<file path="src/rtl/dg_pkg.sv">
// Shared configuration, pattern modes and sequence helpers for the data
// generator / pattern checker pair.
package dg_pkg;

  localparam int unsigned C_AXI_DATA_WIDTH   = 64;
  localparam int unsigned PATTERN_DATA_WIDTH = 32;
  localparam int unsigned LANES              = C_AXI_DATA_WIDTH / PATTERN_DATA_WIDTH;
  localparam int unsigned BYTES              = C_AXI_DATA_WIDTH / 8;
  localparam int unsigned IDX_WIDTH          = 16;
  localparam int unsigned CNT_WIDTH          = 8;
  localparam int unsigned ERR_WIDTH          = 16;

  typedef logic [PATTERN_DATA_WIDTH-1:0] elem_t;

  localparam elem_t LFSR_POLY = PATTERN_DATA_WIDTH'(32'h8020_0003);

  typedef enum logic [2:0] {
    FIXED = 3'd0,
    INCR  = 3'd1,
    ROTL  = 3'd2,
    ALT   = 3'd3,
    LFSR  = 3'd4
  } pattern_t;

  typedef enum logic [1:0] {
    IDLE  = 2'd0,
    ARMED = 2'd1,
    CHECK = 2'd2
  } chk_state_t;

  // Right-shifting Galois LFSR: feedback taps applied when the bit shifted out is 1.
  function automatic elem_t lfsr_step(input elem_t e);
    return (e >> 1) ^ (e[0] ? LFSR_POLY : '0);
  endfunction

  function automatic elem_t rotl(input elem_t v, input int unsigned r);
    logic [2*PATTERN_DATA_WIDTH-1:0] t;
    t = {v, v} << r;
    return t[2*PATTERN_DATA_WIDTH-1:PATTERN_DATA_WIDTH];
  endfunction

endpackage

</file>
<file path="src/rtl/dg_exp_gen.sv">
// Expected-pattern generator: holds mode/seed/sequence position and produces
// the full expected data word for the current beat.
module dg_exp_gen
  import dg_pkg::*;
(
  input  logic                        clk,
  input  logic                        rst,
  input  logic                        init,
  input  logic [2:0]                  mode,
  input  elem_t                       seed,
  input  logic                        adv,
  output logic [C_AXI_DATA_WIDTH-1:0] exp_word_c,
  output logic [IDX_WIDTH-1:0]        beat_idx
);

  pattern_t mode_q;
  elem_t    seed_q;
  elem_t    lfsr_q;
  elem_t    lfsr_next;
  elem_t    lfsr_e;
  elem_t    lane_i;
  elem_t    lane_v;

  // Lane k of the current beat is element beat_idx*LANES + k.
  always_comb begin
    exp_word_c = '0;
    lfsr_e     = lfsr_q;
    lane_i     = '0;
    lane_v     = '0;
    for (int k = 0; k < LANES; k++) begin
      lane_i = PATTERN_DATA_WIDTH'(beat_idx) * PATTERN_DATA_WIDTH'(LANES)
             + PATTERN_DATA_WIDTH'(k);
      case (mode_q)
        INCR:    lane_v = seed_q + lane_i;
        ROTL:    lane_v = rotl(seed_q, lane_i % PATTERN_DATA_WIDTH);
        ALT:     lane_v = lane_i[0] ? ~seed_q : seed_q;
        LFSR:    lane_v = lfsr_e;
        default: lane_v = seed_q;
      endcase
      exp_word_c[k*PATTERN_DATA_WIDTH +: PATTERN_DATA_WIDTH] = lane_v;
      lfsr_e = lfsr_step(lfsr_e);
    end
    lfsr_next = lfsr_e;
  end

  // Sequence state; init has priority over advance. Modes 5-7 collapse to FIXED.
  always_ff @(posedge clk) begin
    if (rst) begin
      mode_q   <= FIXED;
      seed_q   <= '0;
      lfsr_q   <= PATTERN_DATA_WIDTH'(1);
      beat_idx <= '0;
    end else if (init) begin
      mode_q   <= (mode > 3'd4) ? FIXED : pattern_t'(mode);
      seed_q   <= seed;
      lfsr_q   <= (seed == '0) ? PATTERN_DATA_WIDTH'(1) : seed;
      beat_idx <= '0;
    end else if (adv) begin
      beat_idx <= beat_idx + IDX_WIDTH'(1);
      lfsr_q   <= lfsr_next;
    end
  end

endmodule

</file>
<file path="config.mk">
export PLATFORM = ihp-sg13g2
export DESIGN_NAME = dg_exp_gen
export DESIGN_NICKNAME = d
export VERILOG_FILES = /design/src/rtl/dg_pkg.sv /design/src/rtl/dg_exp_gen.sv
export SDC_FILE = /design/constraint.sdc
export NUM_CORES = 1
export LEC_CHECK = 0
export ABC_AREA = 1
export BUFFER_PORTS_ARGS = -buffer_cell sg13g2_buf_2
export CORE_MARGIN = 24
export CORE_UTILIZATION = 38
export CTS_BUF_LIST = sg13g2_buf_8
export DETAILED_ROUTE_END_ITERATION = 16
export REMOVE_ABC_BUFFERS = 1
export SYNTH_ARGS = -nofsm -noshare
export SYNTH_HDL_FRONTEND = slang
export SYNTH_SLANG_ARGS = --single-unit
</file>
<file path="constraint.sdc">
create_clock -name clk -period 4.4 [get_ports clk]
set_input_delay 1.32 -clock clk [delete_from_list [all_inputs] [get_ports clk]]
set_output_delay 1.32 -clock clk [all_outputs]
set_load 0.03 [all_outputs]
</file>
Yosys cells after proc, flatten, opt, wreduce, memory -nomap -nowiden
Index checks and enable logic that the tools add are counted.
W data, S select, Z words.
{"block": "classes", "magnitude_cmp": 1, "n_eq_ne": 4, "reduce_logical": 3, "addsub": 4, "shifts": 2, "mux": 9, "bitwise_logic": 3}
{"op": "$mux W32", "n": 6}
{"op": "$pmux W32 S4", "n": 1}
{"op": "$shl A64 B5 Y64", "n": 2}
{"op": "$pmux W32 S3", "n": 1}
{"op": "$xor A31 B32 Y32", "n": 2}
{"op": "$add A32 B17 Y32", "n": 1}
{"op": "$add A32 B18 Y32", "n": 1}
{"op": "$logic_not A32 Y1", "n": 1}
{"op": "$not A32 Y32", "n": 1}
{"op": "$add A17 B1 Y18 const B", "n": 1}
{"op": "$add A16 B1 Y16 const B", "n": 1}
{"op": "$eq A3 B2 Y1 const B", "n": 2}
{"op": "$eq A3 B1 Y1 const B", "n": 1}
{"op": "$eq A3 B3 Y1 const B", "n": 1}
{"op": "$gt A3 B3 Y1 const B", "n": 1}
{"op": "$mux W3", "n": 1}
{"op": "$reduce_bool A2 Y1", "n": 1}
{"op": "$reduce_or A2 Y1", "n": 1}
{"block": "word_totals", "out_inout_bits": 80, "regBits": 83, "in_bits": 39, "elab_cells": 30}

Logic depth before layout (Yosys ltp)
Gate-level depths: netlist of the first run.
{"block": "logic_depth", "depth_word": 6, "mapped_depth": 15}

Worst setup path before layout of the first run
OpenSTA, ideal clock, no wires.
{"block": "synth_path", "path_type": "flip-flop to output port", "from": "register beat_idx[0]", "to": "output exp_word_c[9]", "path_stages_with_launch": 13, "arrival_time_ns": 1.487, "setup_slack_ns": 1.593, "path_buffers": 3, "cell_sequence": "dfrbpq_1 > buf_8 > buf_2 > buf_1 > nand2_1 > o21ai_1 > nand2_1 > o21ai_1 > nand2_1 > o21ai_1 > a21oi_1 > o21ai_1 > nand4_1"}
{"block": "synth_via", "elab_chain_cells": 2}
{"element": "start: declaration", "line": "dg_exp_gen.sv:13", "rtl": "output logic [IDX_WIDTH-1:0] beat_idx"}
{"element": "start signal: assignment", "line": "dg_exp_gen.sv:59", "rtl": "beat_idx <= beat_idx + IDX_WIDTH'(1);"}
{"element": "$add A32 B17 Y32 or $shl A64 B5 Y64 (tied branches)", "line": "dg_exp_gen.sv:34, dg_pkg.sv:38"}
{"element": "$pmux W32 S3 (*)", "line": "dg_exp_gen.sv:33", "rtl": "case (mode_q)"}
{"element": "end: declaration", "line": "dg_exp_gen.sv:12", "rtl": "output logic [C_AXI_DATA_WIDTH-1:0] exp_word_c,"}
Mark *: on every way between the ends. The rest lies on a longest branch, timed or not.

Worst setup path after layout of the first run
{"block": "layout_path", "from": "register mode_q[1]", "to": "output exp_word_c[60]"}
{"block": "layout_via", "elab_chain_cells": 2}
{"element": "start: declaration", "line": "dg_exp_gen.sv:16", "rtl": "pattern_t mode_q;"}
{"element": "start signal: assignment", "line": "dg_exp_gen.sv:54", "rtl": "mode_q <= (mode > 3'd4) ? FIXED : pattern_t'(mode);"}
{"element": "$eq A3 B3 Y1 (tied with other cells)", "line": "dg_exp_gen.sv:33"}
{"element": "$pmux W32 S4 (*)", "line": "dg_exp_gen.sv:33"}
Marks and branches as above.

==> results of run 1 <==
[flip-flops by register name, indices dropped and copies added (netlist names)]
| signal | cells |
|---|---|
| mode_q | 3 |
| lfsr_q | 32 |
| beat_idx | 16 |
| seed_q | 32 |
[power groups by stage]
stage,clock [W],combinational [W],sequential (W)
after CTS,0.000541,0.000369,0.00109
after global routing,0.000572,0.000408,0.00110
after detailed placement,0,0.000368,0.00111
after global placement,0,0.000366,0.00111
after floorplan,0,0.000218,0.00109
final,0.000528,0.000373,0.00110
[cell usage in the layout, fill, tap and decap left out, drive strengths merged, types with 24 or more instances in the layout]
master,n
inv,152
nor3,58
nor2,164
buf,234
nand3,52
tiehi,83
dfrbpq,83
a21oi,140
nand2,301
o21ai,219
nand4,24
a22oi,32
nor2b,26
[worst max path at each step]
stage,from,end
final,mode_q[1],exp_word_c[60]
after global routing,mode_q[1],exp_word_c[59]
after CTS,mode_q[1],exp_word_c[60]
after detailed placement,mode_q[1],exp_word_c[60]
after global placement,mode_q[1],exp_word_c[60]
after floorplan,mode_q[0],exp_word_c[52]
[per-layer routing]
layer | vias up | GRT usage [%] | routed length (um)
Metal2 | 4964 | 24.88 | 23170
Metal4 | 15 | 0.3560 | 3784
Metal3 | 539 | 18.23 | 23900
Metal5 | - | 0 | 142
Metal1 | 5203 | - | -
[cell type report]
class	count	area, um2
Multi-Input combinational cell	1108	9736
Inverter	139	776.6
Sequential cell	83	4066
Tie cell	83	602.4
Fill cell	2662	22090
Clock buffer	17	401.0
Clock inverter	13	70.76
Timing Repair Buffer	217	1789
[logic make-up (layout without fill, tap and decap cells)]
logic type	Yosys count	count (layout)	synth area share [%]
simple gates	669	669	35.10
compound gates	413	413	25.36
buf+inv	238	386	10.56
mux	6	6	0.7051
flops	83	83	26.34
xor+xnor	20	20	1.880
other cells	1	83	0.04701
[stage by stage]
step | hold WS (ns) | setup WS, ns | util [%] | total power, W | area [um2]
4_1_cts | 0.3382 | 0.4689 | 44.12 | 0.002005 | 17440
3_5_place_dp | 0.3266 | 0.7459 | 42.93 | 0.001473 | 16970
2_1_floorplan | 0.2874 | 0.5965 | - | 0.001313 | 15180
6_report | 0.3371 | 0.3776 | 44.12 | 0.001997 | 17440
5_1_grt | 0.3579 | 0.2501 | 44.12 | 0.002078 | 17440
3_3_place_gp | 0.3244 | 0.7405 | 42.93 | 0.001471 | 16970
[worst register-to-register path, stage delays in order (launching register included)]
cell and delay [ns]:
dfrbpq_1 0.25, inv_4 0.05, buf_1 0.14, nor3_2 0.24
nand4_1 0.25, nor3_2 0.18, nand4_1 0.30, nor3_2 0.21
nand2_2 0.09, nand2b_2 0.04, nor2b_2 0.09
==> key figures, run 1 <==
Status
  – Status: complete, but fails checks
  – Failing checks: fanout limit

Clock network
  – CTS tree: built
  – Worst-skew pair later-pin latency: ~0.24 ns
  – Clk slew on worst S/H paths: 0.03 ns
  – CTS resizes: 0
  – CTS Buf Count: 17
  – Post-CTS Setup Repair Bufs: 0
  – CTS Root Cell: buf_8
  – # hold bufs at CTS: 0
  – CTS Buffer Depth: 2
  – H-Tree Level Count: 4
  – Sinks on Clock Net: 83

Logic synthesis
  – Top-count cell post-synth: nand2_1
  – Post-synthesis sequential area ratio: between 20% and 30%
  – Largest area contributor in the netlist: dfrbpq_1
  – Synth cell types: 35
  – Synth warnings: 1
  – Number of synthesized register bits: 83
  – Cell area after synthesis: 15440 um2
  – Post-synth top cells: 289 x nand2_1, 219 x o21ai_1, 158 x nor2_1
  – Share of the synthesized area in the top cell type: 26.34%
  – Mean Syn Cell Area: 10.80 um2
  – Ys flop type: dfrbpq_1
  – Post-synthesis cell count: ~1.4k
  – Synth top area cells: dfrbpq_1 26%, nand2_1 14%, o21ai_1 13%

Drt
  – TritonRoute pass-1 iters: 5
  – Routed wire length: 50.99 mm
  – Avg WL per Cell: between 30 and 40 um
  – Vias post-DR: approximately 11k
  – Final ANT Viol Nets: 0
  – Iteration-0 DRC Markers: 899
  – Vias per cell: 6.458
  – DRC: 0

Placed design
  – Port Buf Inserts: ~120
  – Final Wtd Congestion: 0.5869
  – Placed insts: 1630
  – Final HPWL DP: 43.15 mm

Setup path
  – CP startpoint kind: flop
  – Critical R2R Capture: beat_idx[15]
  – Critical Path End Type: primary output
  – CP Cell Sequence: inv_1 -> nand3_1 -> inv_2 -> nor3_1 -> inv_2 -> nor2_1 -> inv_1 -> buf_1 -> a21oi_1 -> nor3_1 -> nand2_1 -> buf_2
  – R2R setup slack: approximately 2.5 ns
  – Levels on crit path: 12
  – Worst path top cell family by delay: simple AND/OR/NAND/NOR gates
  – CP peak stage delay: 0.60 ns
  – Kind of critical path: reg2out
  – Crit Path Max Fanout: 8
  – CP max-delay cell: nor3_1
  – Buf/Inv on CP: 6
  – Critical Path AT: 2.70 ns
  – RR Startpoint: beat_idx[1]
  – Worst reg-to-reg path cell count: 10
  – CP required: 3.08 ns

GRT
  – Vias in the first global route: just over 10k
  – Global-route wire length before repair: roughly 74 mm
  – Antenna violations before repair: 0
  – GRT Residual Overflow: 0
  – Total GRT Usage: roughly 11%
  – Largest net degree at the start of global routing: 17

Timing
  – Post-Route Setup TNS: 0 ns
  – Max Slew Vio Count: 0
  – Max-fanout violation count: 1
  – Slew HR: a little over two thirds
  – RSZ-0062 raised after global routing: no
  – Final hold violations: 0
  – Slew @ Worst Pin: 0.7373 ns
  – Final-report setup violation count: 0
  – FMAX: between 200 and 250 MHz
  – Final min period: around 4.0 ns
  – Clock skew: 0.008868 ns
  – Final period util: 91.42%

Final layout
  – N_diodes: 0
  – Layout cell share with drive strength beyond 1: 10.06%
  – Nets: 1688
  – P&R area growth vs syn: 12.96%
  – Fin cells: 1660

Power and ir drop
  – Sw frac: between 20% and 30%
  – Internal power: about 0.0015 W
  – Cell Pwr Density: 114.5 nW/um2
  – Worst VDD drop: 4.360 mV
  – Sequential cell fraction of total power: between 50% and 60%
  – Clock power share: 26.5%
  – Switch Pwr: between 0.0005 and 0.0006 W
  – Static Leakage: 1415 nW
  – Combinational fraction of design power: a little under a fifth

Floorplanning
  – Die Area: around 62000 um2
  – I/O pin count: ~120
  – Initial cell density of the core: 39.06%
  – Row cnt: 52
  – Die Span Y: 249.6 um
  – Tapcells: 0
  – CORE AREA: 39530 um2
  – Die Wd: 249.6 um

Flow run
  – Max_cap viols: 0

Worst hold path
  – WHS Endpoint: mode_q[0]
  – Hold crit path type: reg2reg
  – Hold depth: 2
  – Hold_sp: mode_q[0]
Power figures use the tool's default switching activity.
==> run 2, diff against run 1 <==
==> constraint.sdc (replaced) <==
create_clock -name clk -period 4.4 [get_ports clk]
set_input_delay 1.32 -clock clk [delete_from_list [all_inputs] [get_ports clk]]
set_output_delay 1.32 -clock clk [all_outputs]
set_load 0.01 [all_outputs]
==> run 2 against run 1 <==
Against the previous run: the flow still finishes with violations (fanout limit); worst hold slack about the same; clock-buffer cell count did not move; maximum frequency is 0.72% higher; combinational power is 8.8% lower; via count up 0.53%; sequential power is essentially flat; register-to-register slack got worse by 0.22 ns; clock power grew 0.8%; clock skew grew 0.012 ns; global-route usage grew 0.11 points; utilization barely moved; critical path type unchanged; critical endpoint unchanged; largest cell class unchanged.
==> key figures, run 2 (synthesized netlist as in run 1, its figures left out) <==
Status
  – Status: complete, but fails checks
  – Failing checks: fanout limit

Clock network
  – CTS Buf Count: 17 (unchanged)
  – Clk slew on worst S/H paths: 0.03 ns (about the same)
  – H-Tree Level Count: 4 (unchanged)
  – # hold bufs at CTS: 0 (unchanged)
  – CTS resizes: 0 (unchanged)
  – CTS Root Cell: buf_8
  – CTS tree: built
  – Sinks on Clock Net: 83 (unchanged)
  – CTS Buffer Depth: 2 (unchanged)
  – Post-CTS Setup Repair Bufs: 0 (unchanged)
  – Worst-skew pair later-pin latency: 0.25 ns (about the same)

Worst hold path
  – WHS Endpoint: lfsr_q[6]
  – Hold_sp: lfsr_q[6]
  – Hold depth: 2 (unchanged)
  – Hold crit path type: reg2reg

Setup path
  – Critical R2R Capture: beat_idx[15]
  – Worst reg-to-reg path cell count: 11 (+1)
  – CP Cell Sequence: inv_1 -> nand3_1 -> inv_2 -> nor3_1 -> inv_2 -> nor2_1 -> inv_1 -> buf_1 -> a21oi_1 -> nor3_1 -> nand2_1 -> buf_2
  – RR Startpoint: beat_idx[2]
  – Critical Path End Type: primary output
  – Critical Path AT: 2.67 ns (-0.03 ns)
  – Kind of critical path: reg2out
  – CP startpoint kind: flop
  – Crit Path Max Fanout: 8 (unchanged)
  – CP required: 3.08 ns (about the same)
  – R2R setup slack: 2.25 ns (-0.22 ns)
  – CP max-delay cell: nor3_1
  – CP peak stage delay: 0.63 ns (+0.03 ns)

GRT
  – Global-route wire length before repair: 74.72 mm (+0.61%)
  – Antenna violations before repair: 0 (unchanged)
  – Vias in the first global route: 10.03k (-0.76%)
  – Total GRT Usage: 10.81% (+0.11 points)
  – GRT Residual Overflow: 0 (unchanged)
  – Largest net degree at the start of global routing: 17 (unchanged)

Final layout
  – P&R area growth vs syn: 13.03% (about the same)
  – Largest registers: lfsr_q x32, seed_q x32, beat_idx x16
  – Commonest non-fill, non-tap cell in the layout: nand2_1
  – Design Area, Final: 17450 um2 (about the same)
  – N_diodes: 0 (unchanged)
  – Commonest cells after routing, fill and taps aside: 289 x nand2_1, 219 x o21ai_1, 158 x nor2_1, 145 x inv_1, 139 x a21oi_1
  – Nets: 1689 (+0.059%)
  – Layout cell share with drive strength beyond 1: 10.17% (+0.11 points)

Placed design
  – Final HPWL DP: 43.80 mm (+1.5%)
  – Port Buf Inserts: 118 (unchanged)
  – Area after DPL: 16980 um2 (about the same)
  – Final Wtd Congestion: 0.5754 (-2.0%)
  – Pre-CTS setup slack: 0.7800 ns (+0.03412 ns)

Power and ir drop
  – Static Leakage: 1419 nW (+0.24%)
  – Cell Pwr Density: 112.8 nW/um2 (-1.4%)
  – Tot Pwr: 0.001969 W (-1.4%)
  – Worst VDD drop: 5.507 mV (+26%)

Floorplanning
  – Initial cell density of the core: 39.06% (unchanged)
  – Die Wd: 249.6 um (unchanged)
  – Die Area: 62290 um2 (unchanged)
  – I/O pin count: 119 (unchanged)
  – Row cnt: 52 (unchanged)
  – Die Span Y: 249.6 um (unchanged)
  – Tapcells: 0 (unchanged)
  – CORE AREA: 39530 um2 (unchanged)

Timing
  – Final period util: 90.77% (-0.65 points)
  – FMAX: 250.4 MHz (+0.72%)
  – Slew @ Worst Pin: 0.7791 ns (+0.04176 ns)
  – Max-fanout violation count: 1 (unchanged)
  – Clock skew: 0.02114 ns (+0.01227 ns)
  – Fin worst setup slack: 0.4063 ns (+0.02874 ns)
  – Slew HR: 68.93% (-1.7 points)
  – Final hold violations: 0 (unchanged)
  – RSZ-0062 raised after global routing: no
  – Max Slew Vio Count: 0 (unchanged)
  – Worst Hold Slack: 0.3366 ns (-0.0004990 ns)
  – Final-report setup violation count: 0 (unchanged)
  – Final min period: 3.994 ns (-0.02874 ns)
  – Post-Route Setup TNS: 0 ns (unchanged)

Drt
  – Vias per cell: 6.489 (+0.47%)
  – Routed wire length: 51.61 mm (+1.2%)
  – Metal4 WL: 3.934 mm (+4.0%)
  – Avg WL per Cell: 31.07 um (+1.2%)
  – Iteration-0 DRC Markers: 913 (+1.6%)
  – Final ANT Viol Nets: 0 (unchanged)
  – Vias post-DR: 10.78k (+0.53%)
  – Metal3 wire length: 24.21 mm (+1.3%)
  – DRT Metal2 WL: 23.30 mm (+0.57%)
  – TritonRoute pass-1 iters: 5 (unchanged)
  – DRC: 0 (unchanged)

Flow run
  – Max_cap viols: 0 (unchanged)
-- run 2: changes by cell type in the layout (fill, tap and decap cells not counted), sizes merged --
cell,previous run,this run
buf,234,235
-- run 2: worst max-delay path by stage --
stage / from / endpoint / cells past startpoint
after global placement: mode_q[1] / exp_word_c[60] / 12
after floorplan: mode_q[0] / exp_word_c[60] / 11
after global routing: mode_q[0] / exp_word_c[59] / 13
final: mode_q[1] / exp_word_c[60] / 12
after CTS: mode_q[1] / exp_word_c[60] / 12
after detailed placement: mode_q[1] / exp_word_c[60] / 12
-- run 2: area by class of cell --
type	instances	area, um2
Fill cell	2656	22080
Timing Repair Buffer	218	1800
Clock buffer	17	401.0
Tie cell	83	602.4
Sequential cell	83	4066
Inverter	139	776.6
Multi-Input combinational cell	1108	9736
Clock inverter	13	70.76
-- run 2: metal layers --
metal	global-route usage [%]	vias up	part of all wire [%]
Metal3	18.27	556	47
Metal2	25.14	4993	45
Metal1	-	5205	-
Metal4	0.5305	24	7.6
Metal5	0	-	0.32
-- run 2: through the flow --
stage | utilization [%] | std cells
2_1_floorplan | - | 1413
3_3_place_gp | 42.95 | 1631
3_5_place_dp | 42.95 | 1631
4_1_cts | 44.15 | 1661
5_1_grt | 44.15 | 1661
6_report | 44.15 | 1661
-- run 2: power by group --
part | switching (W) | internal [W]
sequential | 0.0000353 | 0.00106
combinational | 0.000226 | 0.000114
clock | 0.000240 | 0.000291
total | 0.000502 | 0.00147
-- run 2: critical path: cells and delay by family, from the launching register on --
| family | cells | cell delay [ns] |
|---|---|---|
| and+or+nand+nor | 5 | 1.15 |
| buffers and inverters | 6 | 1.00 |
| DFF | 1 | 0.18 |
| AOI/OAI and AO/OA | 1 | 0.10 |
==> run 3, diff against run 2 <==
==> constraint.sdc (replaced) <==
create_clock -name clk -period 3.35 [get_ports clk]
set_input_delay 1.005 -clock clk [delete_from_list [all_inputs] [get_ports clk]]
set_output_delay 1.005 -clock clk [all_outputs]
set_load 0.01 [all_outputs]
==> run 3 against run 2 <==
Against the previous run: the flow still finishes with violations (fanout limit); combinational power is 32% higher; via count is 0.69% higher; utilization is 0.28 points higher; non-clock buffer count is 12 higher; register-to-register slack worse by 0.88 ns; clock skew is 0.0095 ns lower.
==> key figures, run 3 (synthesized netlist as in run 1, its figures left out) <==
Setup path
  – RR Startpoint: beat_idx[1]
  – CP required: 2.34 ns (-0.74 ns)
  – Critical Path End Type: primary output
  – Kind of critical path: reg2out
  – CP startpoint kind: flop
  – Crit Path Max Fanout: 8 (unchanged)
  – Critical Path AT: 2.18 ns (-0.49 ns)
  – Crit path from: beat_idx[2]

Status
  – Status: complete, but fails checks
  – Failing checks: fanout limit

Floorplanning
  – Initial cell density of the core: 39.06% (unchanged)
  – CORE AREA: 39530 um2 (unchanged)
  – Die Span Y: 249.6 um (unchanged)
  – I/O pin count: 119 (unchanged)
  – Tapcells: 0 (unchanged)
  – Die Area: 62290 um2 (unchanged)
  – Die Wd: 249.6 um (unchanged)
  – Row cnt: 52 (unchanged)

GRT
  – Vias in the first global route: 10.27k (+2.5%)
  – Global-route wire length before repair: 75.35 mm (+0.84%)
  – Largest net degree at the start of global routing: 17 (unchanged)
  – GRT Residual Overflow: 0 (unchanged)
  – Antenna violations before repair: 0 (unchanged)
  – Total GRT Usage: 10.91% (+0.10 points)

Drt
  – Metal4 WL: 4.377 mm (+11%)
  – Final ANT Viol Nets: 0 (unchanged)
  – Avg WL per Cell: 31.21 um (+0.44%)
  – Vias per cell: 6.487 (about the same)
  – DRC: 0 (unchanged)
  – DRT Metal2 WL: 23.56 mm (+1.1%)
  – TritonRoute pass-1 iters: 4 (-1)
  – Routed wire length: 52.22 mm (+1.2%)
  – Vias post-DR: 10.85k (+0.69%)
  – Iteration-0 DRC Markers: 922 (+0.99%)
  – Metal3 wire length: 24.05 mm (-0.65%)

Clock network
  – Clk slew on worst S/H paths: 0.04 ns (about the same)
  – CTS tree: built
  – H-Tree Level Count: 4 (unchanged)
  – CTS Root Cell: buf_8
  – CTS Buf Count: 17 (unchanged)
  – Sinks on Clock Net: 83 (unchanged)
  – CTS Buffer Depth: 2 (unchanged)
  – Worst-skew pair later-pin latency: 0.25 ns (about the same)

Final layout
  – Final core occ: 44.42% (+0.28 points)
  – Largest registers: lfsr_q x32, seed_q x32, beat_idx x16
  – Commonest non-fill, non-tap cell in the layout: nand2_1
  – P&R area growth vs syn: 13.74%
  – Layout cell share with drive strength beyond 1: 10.28% (+0.11 points)
  – Commonest cells after routing, fill and taps aside: 289 x nand2_1, 219 x o21ai_1, 157 x nor2_1, 145 x inv_1, 139 x a21oi_1
  – Nets: 1701 (+0.71%)
  – Fin cells: 1673 (+0.72%)
  – N_diodes: 0 (unchanged)

Flow run
  – Max_cap viols: 0 (unchanged)

Timing
  – FMAX: between 300 and 400 MHz
  – RSZ-0062 raised after global routing: no
  – Final period util: 95.20%
  – Max-fanout violation count: 1 (unchanged)
  – Post-Route Setup TNS: 0 ns (unchanged)
  – Slew @ Worst Pin: 0.4448 ns (-0.3343 ns)
  – Slew HR: 82.26% (+13 points)
  – Max Slew Vio Count: 0 (unchanged)
  – Clock skew: 0.01160 ns (-0.009535 ns)
  – Final-report setup violation count: 0 (unchanged)
  – Final min period: between 3 and 4 ns
  – Worst Hold Slack: 0.3413 ns (+0.004675 ns)
  – Final hold violations: 0 (unchanged)

Power and ir drop
  – Worst VDD drop: 4.363 mV (-21%)
  – Static Leakage: 1416 nW (-0.19%)
  – Cell Pwr Density: 147.4 nW/um2 (+31%)
  – Tot Pwr: 0.002589 W (+31%)

Placed design
  – Final Wtd Congestion: 0.5792 (+0.66%)
  – Port Buf Inserts: 118 (unchanged)
  – Final HPWL DP: 44.49 mm (+1.6%)
  – Placed insts: 1641 (+0.61%)

Worst hold path
  – Hold crit path type: reg2reg
  – Hold_sp: mode_q[0]
[run 3: cell count changes in the layout (fill, tap and decap cells not counted), sizes merged]
cell	change
buf	+12
[run 3: layer usage]
layer   vias to the layer above  track usage [%]  part of all wire, %
Metal4                       25           0.7608                  8.4
Metal2                     5041            25.41                   45
Metal1                     5219                -                    -
Metal5                        -          0.03347                 0.43
Metal3                      567            18.20                   46
[run 3: path summary, 6_finish.rpt]
path / to / slack [ns] / cells past startpoint
worst max register to register: beat_idx[15] / 1.37 / 10
worst max-delay path: exp_word_c[63] / 0.16 / 11
worst min-delay path: mode_q[0] / 0.34 / 2
worst min register to register: mode_q[0] / 0.34 / 2
[run 3: timing repair]
| action | 4_1_cts | 5_1_grt |
|---|---|---|
| endpoints found under the setup margin | 0 | 7 |
| hold buffers | 0 | 0 |
| gates resized for setup | 0 | 2 |
| setup buffers | 0 | 2 |
[run 3: critical path: stages, from the launching register on]
cell	delay, ns
dfrbpq_1	0.23
buf_1	0.20
buf_1	0.19
buf_1	0.20
buf_1	0.20
buf_2	0.16
o21ai_1	0.11
o21ai_1	0.10
a21oi_1	0.08
nor3_1	0.22
o21ai_1	0.12
buf_2	0.11
[run 3: power breakdown]
part / internal, W / switching [W]
combinational: 0.000152 / 0.000299
sequential: 0.00139 / 0.0000451
clock: 0.000382 / 0.000316
total: 0.00193 / 0.000660
[run 3: final cells by class]
class,instances,area (um2)
multi-input cells,1108,9740
clock buffers,17,401.0
clock inverters,13,70.76
inverters,139,776.6
tie cells,83,602.4
fillers,2627,21970
repair buffers,230,1905
flip-flops and latches,83,4066
[run 3: through the flow]
step	setup WS (ns)	area [um2]
CTS	0.1741	17540
global placement	0.4656	17070
finish	0.1609	17560
detailed placement	0.4713	17070
global route	0.003898	17560
floorplan	-0.04440	15180
